===== src/rtl/wave_gen_pkg.sv =====
// Shared types and helpers for the wave_gen_dds waveform generator.
// Mode encodings, midscale and amplitude saturation.
package wave_gen_pkg;

    typedef enum logic [1:0] {
        MODE_TRI    = 2'b00,
        MODE_SAW_UP = 2'b01,
        MODE_SQUARE = 2'b10,
        MODE_SAW_DN = 2'b11
    } mode_e;

    function automatic logic [31:0] midscale(input int unsigned w);
        return 32'd1 << (w - 1);
    endfunction

    function automatic logic [31:0] amp_sat(
        input logic [31:0] a,
        input int unsigned aw
    );
        logic [31:0] lim;
        lim = 32'd1 << aw;
        return (a > lim) ? lim : a;
    endfunction

endpackage


===== src/rtl/wave_gen_dds_shaper.sv =====
// Stages 1-3: shape, centre, scale and recentre one sample per cycle.
// With WAVE_SYNC_EN a wrap tag rides alongside each sample.
module wave_shaper
    import wave_gen_pkg::*;
#(
    parameter int PHASE_W = 8,
    parameter int DAC_W   = 14,
    parameter int AMP_W   = 4
) (
    input  logic               clk,
    input  logic               rst_n,
    input  logic               en_i,
    input  logic [DAC_W:0]     acc_top_i,
    input  logic [PHASE_W-1:0] phase_i,
    input  mode_e              mode_i,
    input  logic [AMP_W:0]     amp_i,
`ifdef WAVE_SYNC_EN
    input  logic               tag_i,
    output logic               tag_o,
`endif
    output logic [DAC_W-1:0]   dac_o,
    output logic               valid_o
);

    localparam int PROD_W = DAC_W + AMP_W + 2;
    localparam logic [DAC_W:0] MID1 = (DAC_W+1)'(midscale(DAC_W));
    localparam logic signed [PROD_W-1:0] MIDP = PROD_W'(midscale(DAC_W));

    logic [DAC_W:0]             p;
    logic                       m;
    logic [DAC_W-1:0]           u;
    logic [DAC_W-1:0]           s;
    logic [DAC_W-1:0]           raw_d, raw_q;
    logic [AMP_W:0]             amp_d, amp_q;
    logic signed [DAC_W:0]      d;
    logic signed [PROD_W-1:0]   prod_d, prod_q;
    logic signed [PROD_W-1:0]   scaled;
    logic [DAC_W-1:0]           dac_d, dac_q;
    logic                       v1_q, v2_q, v3_q;

    // Phase sits wholly above the bits dropped here, so no carry is lost
    always_comb begin
        p = acc_top_i + ((DAC_W+1)'(phase_i) << (DAC_W + 1 - PHASE_W));
        m = p[DAC_W];
        u = p[DAC_W-1:0];
        s = p[DAC_W:1];
        raw_d = '0;
        unique case (mode_i)
            MODE_TRI:    raw_d = m ? ~u : u;
            MODE_SAW_UP: raw_d = s;
            MODE_SQUARE: raw_d = m ? '0 : '1;
            MODE_SAW_DN: raw_d = ~s;
        endcase
        amp_d  = (AMP_W+1)'(amp_sat(32'(amp_i), AMP_W));
        d      = $signed({1'b0, raw_q} - MID1);
        prod_d = $signed({{(AMP_W+1){d[DAC_W]}}, d})
               * $signed({{(DAC_W+1){1'b0}}, amp_q});
        scaled = prod_q >>> AMP_W;
        dac_d  = v2_q ? DAC_W'(scaled + MIDP) : '0;
    end

    always_ff @(posedge clk) begin
        if (!rst_n || !en_i) begin
            raw_q  <= '0;
            amp_q  <= '0;
            prod_q <= '0;
            dac_q  <= '0;
            v1_q   <= 1'b0;
            v2_q   <= 1'b0;
            v3_q   <= 1'b0;
        end else begin
            raw_q  <= raw_d;
            amp_q  <= amp_d;
            prod_q <= prod_d;
            dac_q  <= dac_d;
            v1_q   <= 1'b1;
            v2_q   <= v1_q;
            v3_q   <= v2_q;
        end
    end

`ifdef WAVE_SYNC_EN
    logic t1_q, t2_q, t3_q;

    always_ff @(posedge clk) begin
        if (!rst_n || !en_i) begin
            t1_q <= 1'b0;
            t2_q <= 1'b0;
            t3_q <= 1'b0;
        end else begin
            t1_q <= tag_i;
            t2_q <= t1_q;
            t3_q <= t2_q;
        end
    end

    assign tag_o = t3_q;
`endif

    assign dac_o   = dac_q;
    assign valid_o = v3_q;

endmodule


===== src/rtl/wave_gen_dds.sv =====
// Arithmetic DDS generator: accumulator, double-buffered config, shaper.
// Optional WAVE_SYNC_EN adds sync_out, one pulse per period wrap.
module wave_gen_dds
    import wave_gen_pkg::*;
#(
    parameter int ACC_W   = 24,
    parameter int FREQ_W  = 16,
    parameter int PHASE_W = 8,
    parameter int DAC_W   = 14,
    parameter int AMP_W   = 4
) (
    input  logic               clk,
    input  logic               rst_n,
    input  logic               en,
    input  logic               cfg_load,
    input  logic [FREQ_W-1:0]  freq,
    input  logic [AMP_W:0]     amp,
    input  logic [PHASE_W-1:0] phase,
    input  logic [1:0]         mode,
    output logic               cfg_pending,
`ifdef WAVE_SYNC_EN
    output logic               sync_out,
`endif
    output logic [DAC_W-1:0]   dac_out,
    output logic               dac_valid
);

    localparam logic [AMP_W:0] AMP_ONE = {1'b1, {AMP_W{1'b0}}};

    logic [ACC_W-1:0]   acc_q, acc_d, acc_sum;
    logic               carry;
    logic               apply;
    logic               pend_q, pend_d;

    logic [FREQ_W-1:0]  sh_freq_q, sh_freq_d, act_freq_q, act_freq_d;
    logic [AMP_W:0]     sh_amp_q, sh_amp_d, act_amp_q, act_amp_d;
    logic [PHASE_W-1:0] sh_phase_q, sh_phase_d, act_phase_q, act_phase_d;
    mode_e              sh_mode_q, sh_mode_d, act_mode_q, act_mode_d;

    // Config reaches active only at a wrap, so a period never mixes settings
    always_comb begin
        {carry, acc_sum} = {1'b0, acc_q}
                         + {{(ACC_W+1-FREQ_W){1'b0}}, act_freq_q};
        acc_d = en ? acc_sum : '0;
        apply = pend_q & ~cfg_load & (~en | carry);

        sh_freq_d  = sh_freq_q;
        sh_amp_d   = sh_amp_q;
        sh_phase_d = sh_phase_q;
        sh_mode_d  = sh_mode_q;
        if (cfg_load) begin
            sh_freq_d  = freq;
            sh_amp_d   = amp;
            sh_phase_d = phase;
            sh_mode_d  = mode_e'(mode);
        end

        act_freq_d  = act_freq_q;
        act_amp_d   = act_amp_q;
        act_phase_d = act_phase_q;
        act_mode_d  = act_mode_q;
        if (apply) begin
            act_freq_d  = sh_freq_q;
            act_amp_d   = sh_amp_q;
            act_phase_d = sh_phase_q;
            act_mode_d  = sh_mode_q;
        end

        pend_d = cfg_load | (pend_q & ~apply);
    end

    always_ff @(posedge clk) begin
        if (!rst_n) begin
            acc_q       <= '0;
            pend_q      <= 1'b0;
            sh_freq_q   <= '0;
            sh_amp_q    <= AMP_ONE;
            sh_phase_q  <= '0;
            sh_mode_q   <= MODE_TRI;
            act_freq_q  <= '0;
            act_amp_q   <= AMP_ONE;
            act_phase_q <= '0;
            act_mode_q  <= MODE_TRI;
        end else begin
            acc_q       <= acc_d;
            pend_q      <= pend_d;
            sh_freq_q   <= sh_freq_d;
            sh_amp_q    <= sh_amp_d;
            sh_phase_q  <= sh_phase_d;
            sh_mode_q   <= sh_mode_d;
            act_freq_q  <= act_freq_d;
            act_amp_q   <= act_amp_d;
            act_phase_q <= act_phase_d;
            act_mode_q  <= act_mode_d;
        end
    end

`ifdef WAVE_SYNC_EN
    logic wrap_q;

    always_ff @(posedge clk) begin
        if (!rst_n) begin
            wrap_q <= 1'b0;
        end else begin
            wrap_q <= en & carry;
        end
    end
`endif

    wave_shaper #(
        .PHASE_W (PHASE_W),
        .DAC_W   (DAC_W),
        .AMP_W   (AMP_W)
    ) u_shaper (
        .clk       (clk),
        .rst_n     (rst_n),
        .en_i      (en),
        .acc_top_i (acc_q[ACC_W-1 -: DAC_W+1]),
        .phase_i   (act_phase_q),
        .mode_i    (act_mode_q),
        .amp_i     (act_amp_q),
`ifdef WAVE_SYNC_EN
        .tag_i     (wrap_q),
        .tag_o     (sync_out),
`endif
        .dac_o     (dac_out),
        .valid_o   (dac_valid)
    );

    assign cfg_pending = pend_q;

endmodule

===== config.mk =====
export PLATFORM = ihp-sg13g2
export DESIGN_NAME = wave_gen_dds
export DESIGN_NICKNAME = d
export VERILOG_FILES = /design/src/rtl/wave_gen_pkg.sv /design/src/rtl/wave_gen_dds_shaper.sv /design/src/rtl/wave_gen_dds.sv
export SDC_FILE = /design/constraint.sdc
export NUM_CORES = 1
export LEC_CHECK = 0
export ABC_CLOCK_PERIOD_IN_PS = 3200
export BUFFER_PORTS_ARGS = -buffer_cell sg13g2_buf_2
export CORE_MARGIN = 22
export CORE_UTILIZATION = 52
export DETAILED_ROUTE_END_ITERATION = 7
export PLACE_DENSITY = 0.77
export RECOVER_POWER = 100
export REMOVE_ABC_BUFFERS = 1
export SYNTH_ARGS = -nofsm -noshare
export SYNTH_HDL_FRONTEND = slang
export SYNTH_SLANG_ARGS = --single-unit

===== constraint.sdc =====
create_clock -name clk -period 3.2 [get_ports clk]
set_input_delay 0.48 -clock clk [delete_from_list [all_inputs] [get_ports clk]]
set_output_delay 0.48 -clock clk [all_outputs]
set_load 0.005 [all_outputs]

-- Yosys cells after proc, flatten, opt, wreduce, memory -nomap -nowiden
Cells that the tools add are included.
- register bits: 141
- input port bits: 35
- output and inout bits: 16
- word-level logic and storage cells: 50
- add/subtract/negate cells: 4
- $mul: 1
- magnitude comparators: 1
- eq/ne operators: 3
- muxes and demuxes: 5
- bitwise operators: 11
- reduce and logical (&&, ||, !) cells: 7
- operators by type and width (kind ; number):
    one-hot mux 14 bit (4 select lines) ; 1
    two-way mux 14 bit ; 2
    NOT 14 bit ; 2
    adder 24 x 16 -> 25 bit ; 1
    multiplier 15 x 6 -> 18 bit ; 1
    adder 15 bit ; 1
    subtractor 14 x 14 -> 15 bit (second input constant) ; 1
    adder 14 bit (second input constant) ; 1
    greater-than comparator 5 bit (second input constant) ; 1
    two-way mux 5 bit ; 1
    equality test 2 bit (second input constant) ; 2
    NOT 1 bit ; 4
    OR reduction 2 bit ; 2
    AND 1 bit ; 3
    equality test 2 x 1 -> 1 bit (second input constant) ; 1
    logical NOT 1 bit ; 2
    logical NOT 2 bit ; 1
    OR 1 bit ; 2
    AND reduction 2 bit ; 1
    logical OR 1 bit ; 1
    two-way mux 1 bit ; 1

-- Depth between registers and ports, before layout
Gate-level depths: netlist of run 1.
- depth after elaboration: 6
- depth in mapped cells: 18
- mapped depth without buffers: 14

-- Hierarchy
A second synthesis of run 1 with hierarchy kept.
- cells, all modules: 1216
- area total of the unflattened synthesis: 17846.4 um2
- modules (own cells, without submodules) (module ; times used ; cells each ; area an instance (um2) ; sequential area each (um2)):
    wave_shaper ; 1 ; 764 ; 9478.7 ; 2449.4
    wave_gen_dds ; 1 ; 452 ; 8367.8 ; 4262.0

-- Least setup slack after synthesis of run 1
No wires, ideal clock.
- path type: reg-to-reg
- start point: register u_shaper.raw_q[3]
- end point: register u_shaper.prod_q[17]
- library setup time: 0.122 ns
- arrival: 2.326 ns
- data required time: 3.078 ns
- path slack: 0.752 ns
- cell stages (with the launch flop): 18
- path buffers: 3
- period minus slack after synthesis: 2.448 ns
- path through: dfrbpq_1 nand2_2 xor2_1 xnor2_1 xor2_1 xnor2_1 a221oi_1 buf_4 nor3_1 nor4_1 a221oi_1 buf_4 a221oi_1 nor4_2 o21ai_1 buf_4 mux2_1 nand3b_1
- word-level cells in the longest chain between the ends: 2
- RTL lines (element ; line ; RTL):
    start, declared ; wave_gen_dds_shaper.sv:33 ; logic [DAC_W-1:0] raw_d, raw_q;
    start signal, assigned ; wave_gen_dds_shaper.sv:72 ; raw_q <= raw_d;
    subtractor 14 x 14 -> 15 bit ; wave_gen_dds_shaper.sv:55 ; d = $signed({1'b0, raw_q} - MID1);
    multiplier 15 x 6 -> 18 bit ; wave_gen_dds_shaper.sv:57 ; * $signed({{(DAC_W+1){1'b0}}, amp_q});
    end signal, assigned ; wave_gen_dds_shaper.sv:74 ; prod_q <= prod_d;
    end, declared ; wave_gen_dds_shaper.sv:36 ; logic signed [PROD_W-1:0] prod_d, prod_q;
Every way passes these cells.
A chain may end at the register's enable or synchronous reset.

-- Worst setup path in the final report of run 1
- start point: register u_shaper.raw_q[2]
- end point: register u_shaper.prod_q[17]
Same word-level chain as after synthesis.

==> results of run 1 <==
[through the flow]
step,power [mW],util (%),instances
after detailed placement,2.52,56.8,1344
after floorplan,2.47,-,1215
final,4.62,61.6,1406
after global routing,4.76,61.6,1406
after global placement,2.52,56.8,1344
after CTS,4.66,61.6,1402
[worst max path at each step]
stage | start | end | slack [ns] | depth (start not counted)
6_report | u_shaper.raw_q[2]$_SDFF_PP0_ | u_shaper.prod_q[17]$_SDFF_PP0_ | 0.21 | 17
5_1_grt | u_shaper.amp_q[0]$_SDFF_PP0_ | u_shaper.prod_q[17]$_SDFF_PP0_ | 0.006 | 16
4_1_cts | u_shaper.raw_q[3]$_SDFF_PP0_ | u_shaper.prod_q[17]$_SDFF_PP0_ | 0.06 | 15
3_5_place_dp | u_shaper.raw_q[3]$_SDFF_PP0_ | u_shaper.prod_q[17]$_SDFF_PP0_ | 0.08 | 15
3_3_place_gp | u_shaper.raw_q[3]$_SDFF_PP0_ | u_shaper.prod_q[17]$_SDFF_PP0_ | 0.25 | 15
2_1_floorplan | act_freq_q[1]$_SDFFE_PN0P_ | act_amp_q[4]$_SDFFE_PN1P_ | 0.01 | 14
[worst reg2reg max path: cells and delay by family, from the launching register on]
kind	cells	stage delay, ns
buf+inv	3	0.44
flops	1	0.25
compound gates	3	0.58
simple gates	6	0.65
mux	2	0.43
xor+xnor	3	0.51
[synth_stat cells (all sizes together) (15+ instances only)]
library cell	instances	share of area [%]
or2	15	0.80
nor3	20	1.1
a22oi	25	1.6
nand2b	21	1.1
inv	27	0.86
nand2	144	6.2
xnor2	122	10
o21ai	117	6.2
dfrbpq	137	39
nand3	51	2.7
mux2	38	4.0
xor2	41	3.5
and2	76	4.0
buf	93	4.9
nor2	110	4.7
a21oi	59	3.1
[timing repair]
action,in CTS,in global routing
setup endpoints to repair,0,4
hold buffers,0,0
setup buffers,0,4
[cells in the final DEF (no fill, tap or decap), drive strengths merged, types with 15 or more instances in the layout]
master,count
nor2,110
buf,182
tiehi,137
xor2,41
nand3,51
a21oi,59
xnor2,122
a22oi,25
nor3,20
dfrbpq,137
nand2b,21
or2,15
mux2,38
inv,36
o21ai,117
and2,76
nand2,144
[cell families (layout without fill, tap and decap cells)]
family                 Yosys count  after routing  synth area share, %
buffers and inverters          120            218                 5.71
AND/OR/NAND/NOR                487            487                 24.1
other                            1            137               0.0425
flip-flops                     137            137                 39.3
multiplexers                    38             38                 4.04
AO/OA/AOI/OAI                  226            226                 12.9
XOR/XNOR                       163            163                 13.9
[routing by layer]
metal / share of wire (%) / track usage [%] / vias up / routed length [um]
Metal1: - / - / 4344 / -
Metal2: 57 / 18.3 / 3231 / 14800
Metal3: 41 / 10.4 / 141 / 10700
Metal4: 2.3 / 0 / 2 / 597
Metal5: 0.0077 / 0 / - / 2
[sequential cells by signal (all words and copies together), names as in the netlist, 8 cells and up]
name and count:
u_shaper.raw_q 14, act_freq_q 16, sh_freq_q 16, act_phase_q 8, u_shaper.prod_q 14, sh_phase_q 8, acc_q 24, u_shaper.dac_o 14
[power by group through the flow]
stage,clock network (mW),logic [mW],registers (mW)
after CTS,2.15,0.134,2.37
after detailed placement,0,0.134,2.39
after floorplan,0,0.0807,2.39
after global placement,0,0.131,2.39
final,2.12,0.136,2.37
after global routing,2.24,0.154,2.37
[layout make-up]
type                            count  area [um2]  area share, %
Clock buffer                       49        1500           7.60
Clock inverter                      9        49.0          0.247
Inverter                           27         147          0.742
Multi-Input combinational cell    914        9370           47.3
Sequential cell                   137        6710           33.9
Tie cell                          137         994           5.02
Timing Repair Buffer              133        1030           5.19
==> reports/qor.txt, run 1 <==
Ant. Diodes - 0
crit share post-route - 93.4%
CTS sink cnt - 137
worst vdd rail ir drop - 16.4 mV
failing checks - fanout limit
num rows - 47
Worst setup SP type - register
routed vias - 7,718
commonest register cell after synthesis - dfrbpq_1
CP arrival - 3.23 ns
max-fanout violation count - 1
syn avg cell area - 14.6 um2
Internal - 3.90 mW
Final Max Tran Viols - 0
crit-path cells - buf_1 > and2_1 > mux2_1 > nand2_1 > xor2_1 > xnor2_1 > xnor2_1 > buf_1 > nor3_1 > nor4_1 > a221oi_1 > buf_2 > a221oi_1 > nor4_2 > o21ai_1 > mux2_1 > nand3b_1
clk root buf - buf_8
GR Util All Layers - 6.95%
CP bufs+invs - 3
setup_tns - 0 ns
switching share of power - 15.5%
status - complete, but fails checks
critical path type - register to register
Least-Margin Pin Slew - 0.491 ns
initial core utilization - 53.1%
DR vias/cell - 5.49
Max Fclk - 0.335 GHz
drt wl/cell - 18.6 um
PortBufs - 50
H-Tree Level Count - 5
area delta synth->final - 16.1%
CORE AREA - 0.0321 mm2
final wirelength - 26,100 um
number of CTS-inserted buffers - 49
die width - 225 um
grt total ovfl - 0
Iter 0 DRT Violations - 278
cell leakage power - 879 nW
initial antenna violation count - 0
first-pass GRT wire length - 43,500 um
Crit Reg-Reg Endpoint - u_shaper.prod_q[17]$_SDFF_PP0_
Clk Latency, worst-skew pair - 0.37 ns
design area - 0.0198 mm2
Logic pwr share - 2.9%
total iterations of the first detailed-routing run - 4
crit path max fanout - 7
clock skew - 0.0102 ns
worst reg2reg path depth - 17
critical path's slowest cell - dfrbpq_1
sequential power share - 51.3%
reg-to-reg slack, setup - 0.21 ns
vias in the first global route - 7,494
Fillers - 1,677
CTS tree - done
Placer Congestion - 0.498
Post-Synthesis Cell Area - 0.0171 mm2
Synth Instances - 1,172
critical path's largest stage delay - 0.25 ns
die height - 225 um
Final HPWL DP - 19,900 um
number of synthesized register bits - 137
DRC - 0
CP endpoint kind - register
Min-Delay Path Class - register to register
clock share of power - 45.8%
r2r startpoint - u_shaper.raw_q[2]$_SDFF_PP0_
CTS clk-pin slew, worst paths - 0.02 ns
share of post-route cells with drive strength above 1 - 6.33%
Final ANT Viol Nets - 0
fin nets - 1,434
warning count from the yosys run - 1
Hold Path Depth - 1
clock buffer depth - 3
Worst EP required - 3.44 ns
die area - 0.0507 mm2
Tmin final - 2.99 ns
Final Hold Vio Count - 0
max cap viols - 0
Slew Limit Headroom - 80.4%
Hold Path Sink - u_shaper.dac_o[13]$_SDFF_PP0_
Hold Startpoint - u_shaper.prod_q[17]$_SDFF_PP0_
post-synthesis sequential area ratio - 39.3%
CP delay by family, top - simple AND/OR/NAND/NOR gates
# setup viols final - 0
RSZ-0062 raised after global routing - no
dpl ws - 0.0751 ns
switching power - 0.718 mW
synth unique cells - 31
placed cell areas - 0.0183 mm2
WHS - 0.227 ns
# Taps - 0
post-cts resize count - 0
Final Worst Setup Slack - 0.213 ns
largest net degree at the start of global routing - 17
I/O pin count - 51
P per Cell Area - 233 mW/mm2
(Power assumes the default switching activity.)
==> run 2: changes to the inputs <==
- ABC_AREA: unset -> 1
- ABC_CLOCK_PERIOD_IN_PS: 3200 -> 2500
- PLACE_DENSITY: 0.77 -> 0.8
- clock period: 3.2 -> 2.5 ns (I/O delays scaled with it)
==> run 2 against run 1 <==
Net effect:
- the run ends with fanout limit, setup timing unresolved
- register-to-register slack got worse by 0.25 ns
- critical path type unchanged
- sequential share of layout area grew 1.2 points
- clock power grew 28%
- flip-flop and latch count did not move
- die area shrank 6.2%
- global-route usage hardly changed
- largest cell class unchanged
- wire length fell by 1.2%
- clock skew is 0.017 ns higher
==> reports/qor.txt, run 2 <==
status - complete, but fails checks
failing checks - fanout limit, setup timing
crit share post-route - 102% (+8.2 points)
Min-Delay Path Class - input pin to register
Ant. Diodes - 0 (unchanged)
Reg area - 0.00673 mm2 (+0.32%)
drt wl/cell - 17.9 um (-3.3%)
Final ANT Viol Nets - 0 (unchanged)
syn avg cell area - 13.8 um2 (-5.0%)
CORE AREA - 0.0296 mm2 (-8.1%)
clk root buf - buf_8
critical path's largest stage delay - 0.19 ns (-0.06 ns)
worst vdd rail ir drop - 7.61 mV (-54%)
share of post-route cells with drive strength above 1 - 16.3% (+10 points)
Tmin final - 2.54 ns (-0.449 ns)
clock skew - 0.0273 ns (+0.0171 ns)
total iterations of the first detailed-routing run - 5 (+1)
Final Worst Setup Slack - -0.0389 ns (-0.251 ns)
Placer Congestion - 0.524 (+5.2%)
Final Hold Vio Count - 0 (unchanged)
CTS sink cnt - 137 (unchanged)
Synth area leaders - dfrbpq_1, nand2_1, nor2_1
I/O pin count - 51 (unchanged)
final wirelength - 25,800 um (-1.2%)
DRC - 0 (unchanged)
r2r startpoint - act_freq_q[1]$_SDFFE_PN0P_
routed vias - 7,486 (-3.0%)
reg-to-reg slack, setup - -0.04 ns (-0.25 ns)
PortBufs - 50 (unchanged)
WHS - 0.169 ns (-0.0584 ns)
CTS hold repair buffers - 0 (unchanged)
Max Fclk - 0.394 GHz (+18%)
CP endpoint kind - register
Final Max Tran Viols - 0 (unchanged)
# setup viols final - 1 (+1)
critical path's slowest cell - dfrbpq_2
largest net degree at the start of global routing - 17 (unchanged)
warning count from the yosys run - 1 (unchanged)
die area - 0.0475 mm2 (-6.2%)
crit path capture - acc_q[1]$_SDFF_PN0_
Slew Limit Headroom - 89.4% (+8.9 points)
max-fanout violation count - 1 (unchanged)
area delta synth->final - 21.7%
Most flops, register - acc_q
initial core utilization - 53.3% (+0.20 points)
Yosys top cell by area - dfrbpq_1
commonest register cell after synthesis - dfrbpq_1
Iter 0 DRT Violations - 356 (+28%)
Crit Reg-Reg Endpoint - acc_q[1]$_SDFF_PN0_
Final HPWL DP - 18,800 um (-5.6%)
max reg flops - 24 (unchanged)
Yosys top cell area share - 42.6% (+3.3 points)
Post-Synthesis Cell Area - 0.0157 mm2 (-7.7%)
most used cell, CP - buf_1
# Taps - 0 (unchanged)
vias in the first global route - 7,100 (-5.3%)
Synth Instances - 1,139 (-2.8%)
combined area of the multi-input logic cells - 0.00780 mm2 (-17%)
Least-Margin Pin Slew - 0.266 ns (-0.224 ns)
placed cell count - 1,329 (-1.1%)
Worst EP required - 2.73 ns (-0.71 ns)
CP arrival - 2.77 ns (-0.46 ns)
clock buffer depth - 3 (unchanged)
Layout Cells excl Fill - 1,436 (+2.1%)
launch point of the critical path - act_freq_q[1]$_SDFFE_PN0P_
synth unique cells - 32 (+3.2%)
Worst setup SP type - register
DR vias/cell - 5.21 (-5.0%)
most common cell after layout, fill and taps aside - nand2_1
number of CTS-inserted buffers - 49 (unchanged)
Regs by FF count - acc_q (24), act_freq_q (16), sh_freq_q (16)
fin nets - 1,464 (+2.1%)
CTS clk-pin slew, worst paths - 0.03 ns (about the same)
CTS tree - done
number of synthesized register bits - 137 (unchanged)
grt total ovfl - 0 (unchanged)
num rows - 45 (-4.3%)
most frequent cells in the layout - nand2_1, inv_1, tiehi
Clk Latency, worst-skew pair - 0.38 ns (about the same)
crit path max fanout - 3 (-4)
critical path type - register to register
first-pass GRT wire length - 40,000 um (-7.9%)
H-Tree Level Count - 5 (unchanged)
initial antenna violation count - 0 (unchanged)
die width - 218 um (-3.2%)
P per Cell Area - 316 mW/mm2 (+35%)
RSZ-0062 raised after global routing - yes
GR Util All Layers - 6.94% (-0.0089 points)
post-synthesis sequential area ratio - 42.6% (+3.3 points)
die height - 218 um (-3.2%)
most frequent cells after synthesis - nand2_1, inv_1, dfrbpq_1
count leader, synth - nand2_1
max cap viols - 0 (unchanged)
worst reg2reg path depth - 31 (+14)
Fillers - 1,485 (-11%)
cell leakage power - 767 nW (-13%)
[run 2: worst max-delay path, delay by kind of cell (launching register included)]
family                 cells  cell delay, ns
XOR/XNOR                   1            0.14
buffers and inverters     28            1.96
flip-flops                 1            0.19
AND/OR/NAND/NOR            2            0.11
[run 2: what timing repair did]
action                                  4_1_cts  5_1_grt
pin swaps                                     0       16
setup buffers                                 1       50
gates resized for setup                       0       41
endpoints found under the setup margin        7       49
[run 2: metrics by stage]
stage               util (%)  TNS (ns)  instance area (um2)  setup WS [ns]  power (mW)
floorplan                  -    -0.562                16200        -0.0199        3.24
global placement        57.9         0                17100          0.136        3.33
detailed placement      57.9         0                17100         0.0345        3.33
CTS                     63.2         0                18700         0.0462        6.05
global route            64.8     -1.78                19200         -0.201        6.23
finish                  64.8   -0.0389                19200        -0.0389        6.05
[run 2: worst min path at each step]
stage | from | endpoint | slack, ns | cells past startpoint
floorplan | u_shaper.prod_q[17]$_SDFF_PP0_ | u_shaper.dac_o[13]$_SDFF_PP0_ | 0.22 | 1
global placement | u_shaper.prod_q[17]$_SDFF_PP0_ | u_shaper.dac_o[13]$_SDFF_PP0_ | 0.22 | 1
detailed placement | u_shaper.prod_q[17]$_SDFF_PP0_ | u_shaper.dac_o[13]$_SDFF_PP0_ | 0.23 | 1
CTS | phase[6] | sh_phase_q[6]$_SDFFE_PN0P_ | 0.14 | 3
global route | freq[14] | sh_freq_q[14]$_SDFFE_PN0P_ | 0.13 | 3
finish | phase[6] | sh_phase_q[6]$_SDFFE_PN0P_ | 0.17 | 3
[run 2: cell families (layout without fill, tap and decap cells)]
group,after synthesis,count (layout),synth area share (%)
AO/OA/AOI/OAI,206,206,12.2
AND/OR/NAND/NOR,508,508,28.1
buffers and inverters,191,352,8.18
flip-flops,137,137,42.6
XOR/XNOR,96,96,8.85
other,1,137,0.0461
[run 2: area by class of cell]
| class | count | share of cell area [%] |
|---|---|---|
| clock inverter | 9 | 0.256 |
| multi-input combinational | 810 | 40.7 |
| clock buffer | 49 | 7.85 |
| sequential | 137 | 35.1 |
| inverter | 143 | 4.14 |
| timing repair buffer | 151 | 6.71 |
| tie | 137 | 5.19 |
[run 2: report_power, final]
part | total [mW] | internal, mW | switching (mW)
Combinational | 0.250 | 0.0927 | 0.157
Sequential | 3.09 | 3.05 | 0.0381
Clock | 2.71 | 1.91 | 0.801
[run 2: layer usage]
layer / routed length (um) / global-route usage (%)
Metal2: 14500 / 17.4
Metal5: 0 / 0
Metal4: 962 / 0.419
Metal3: 10300 / 10.7
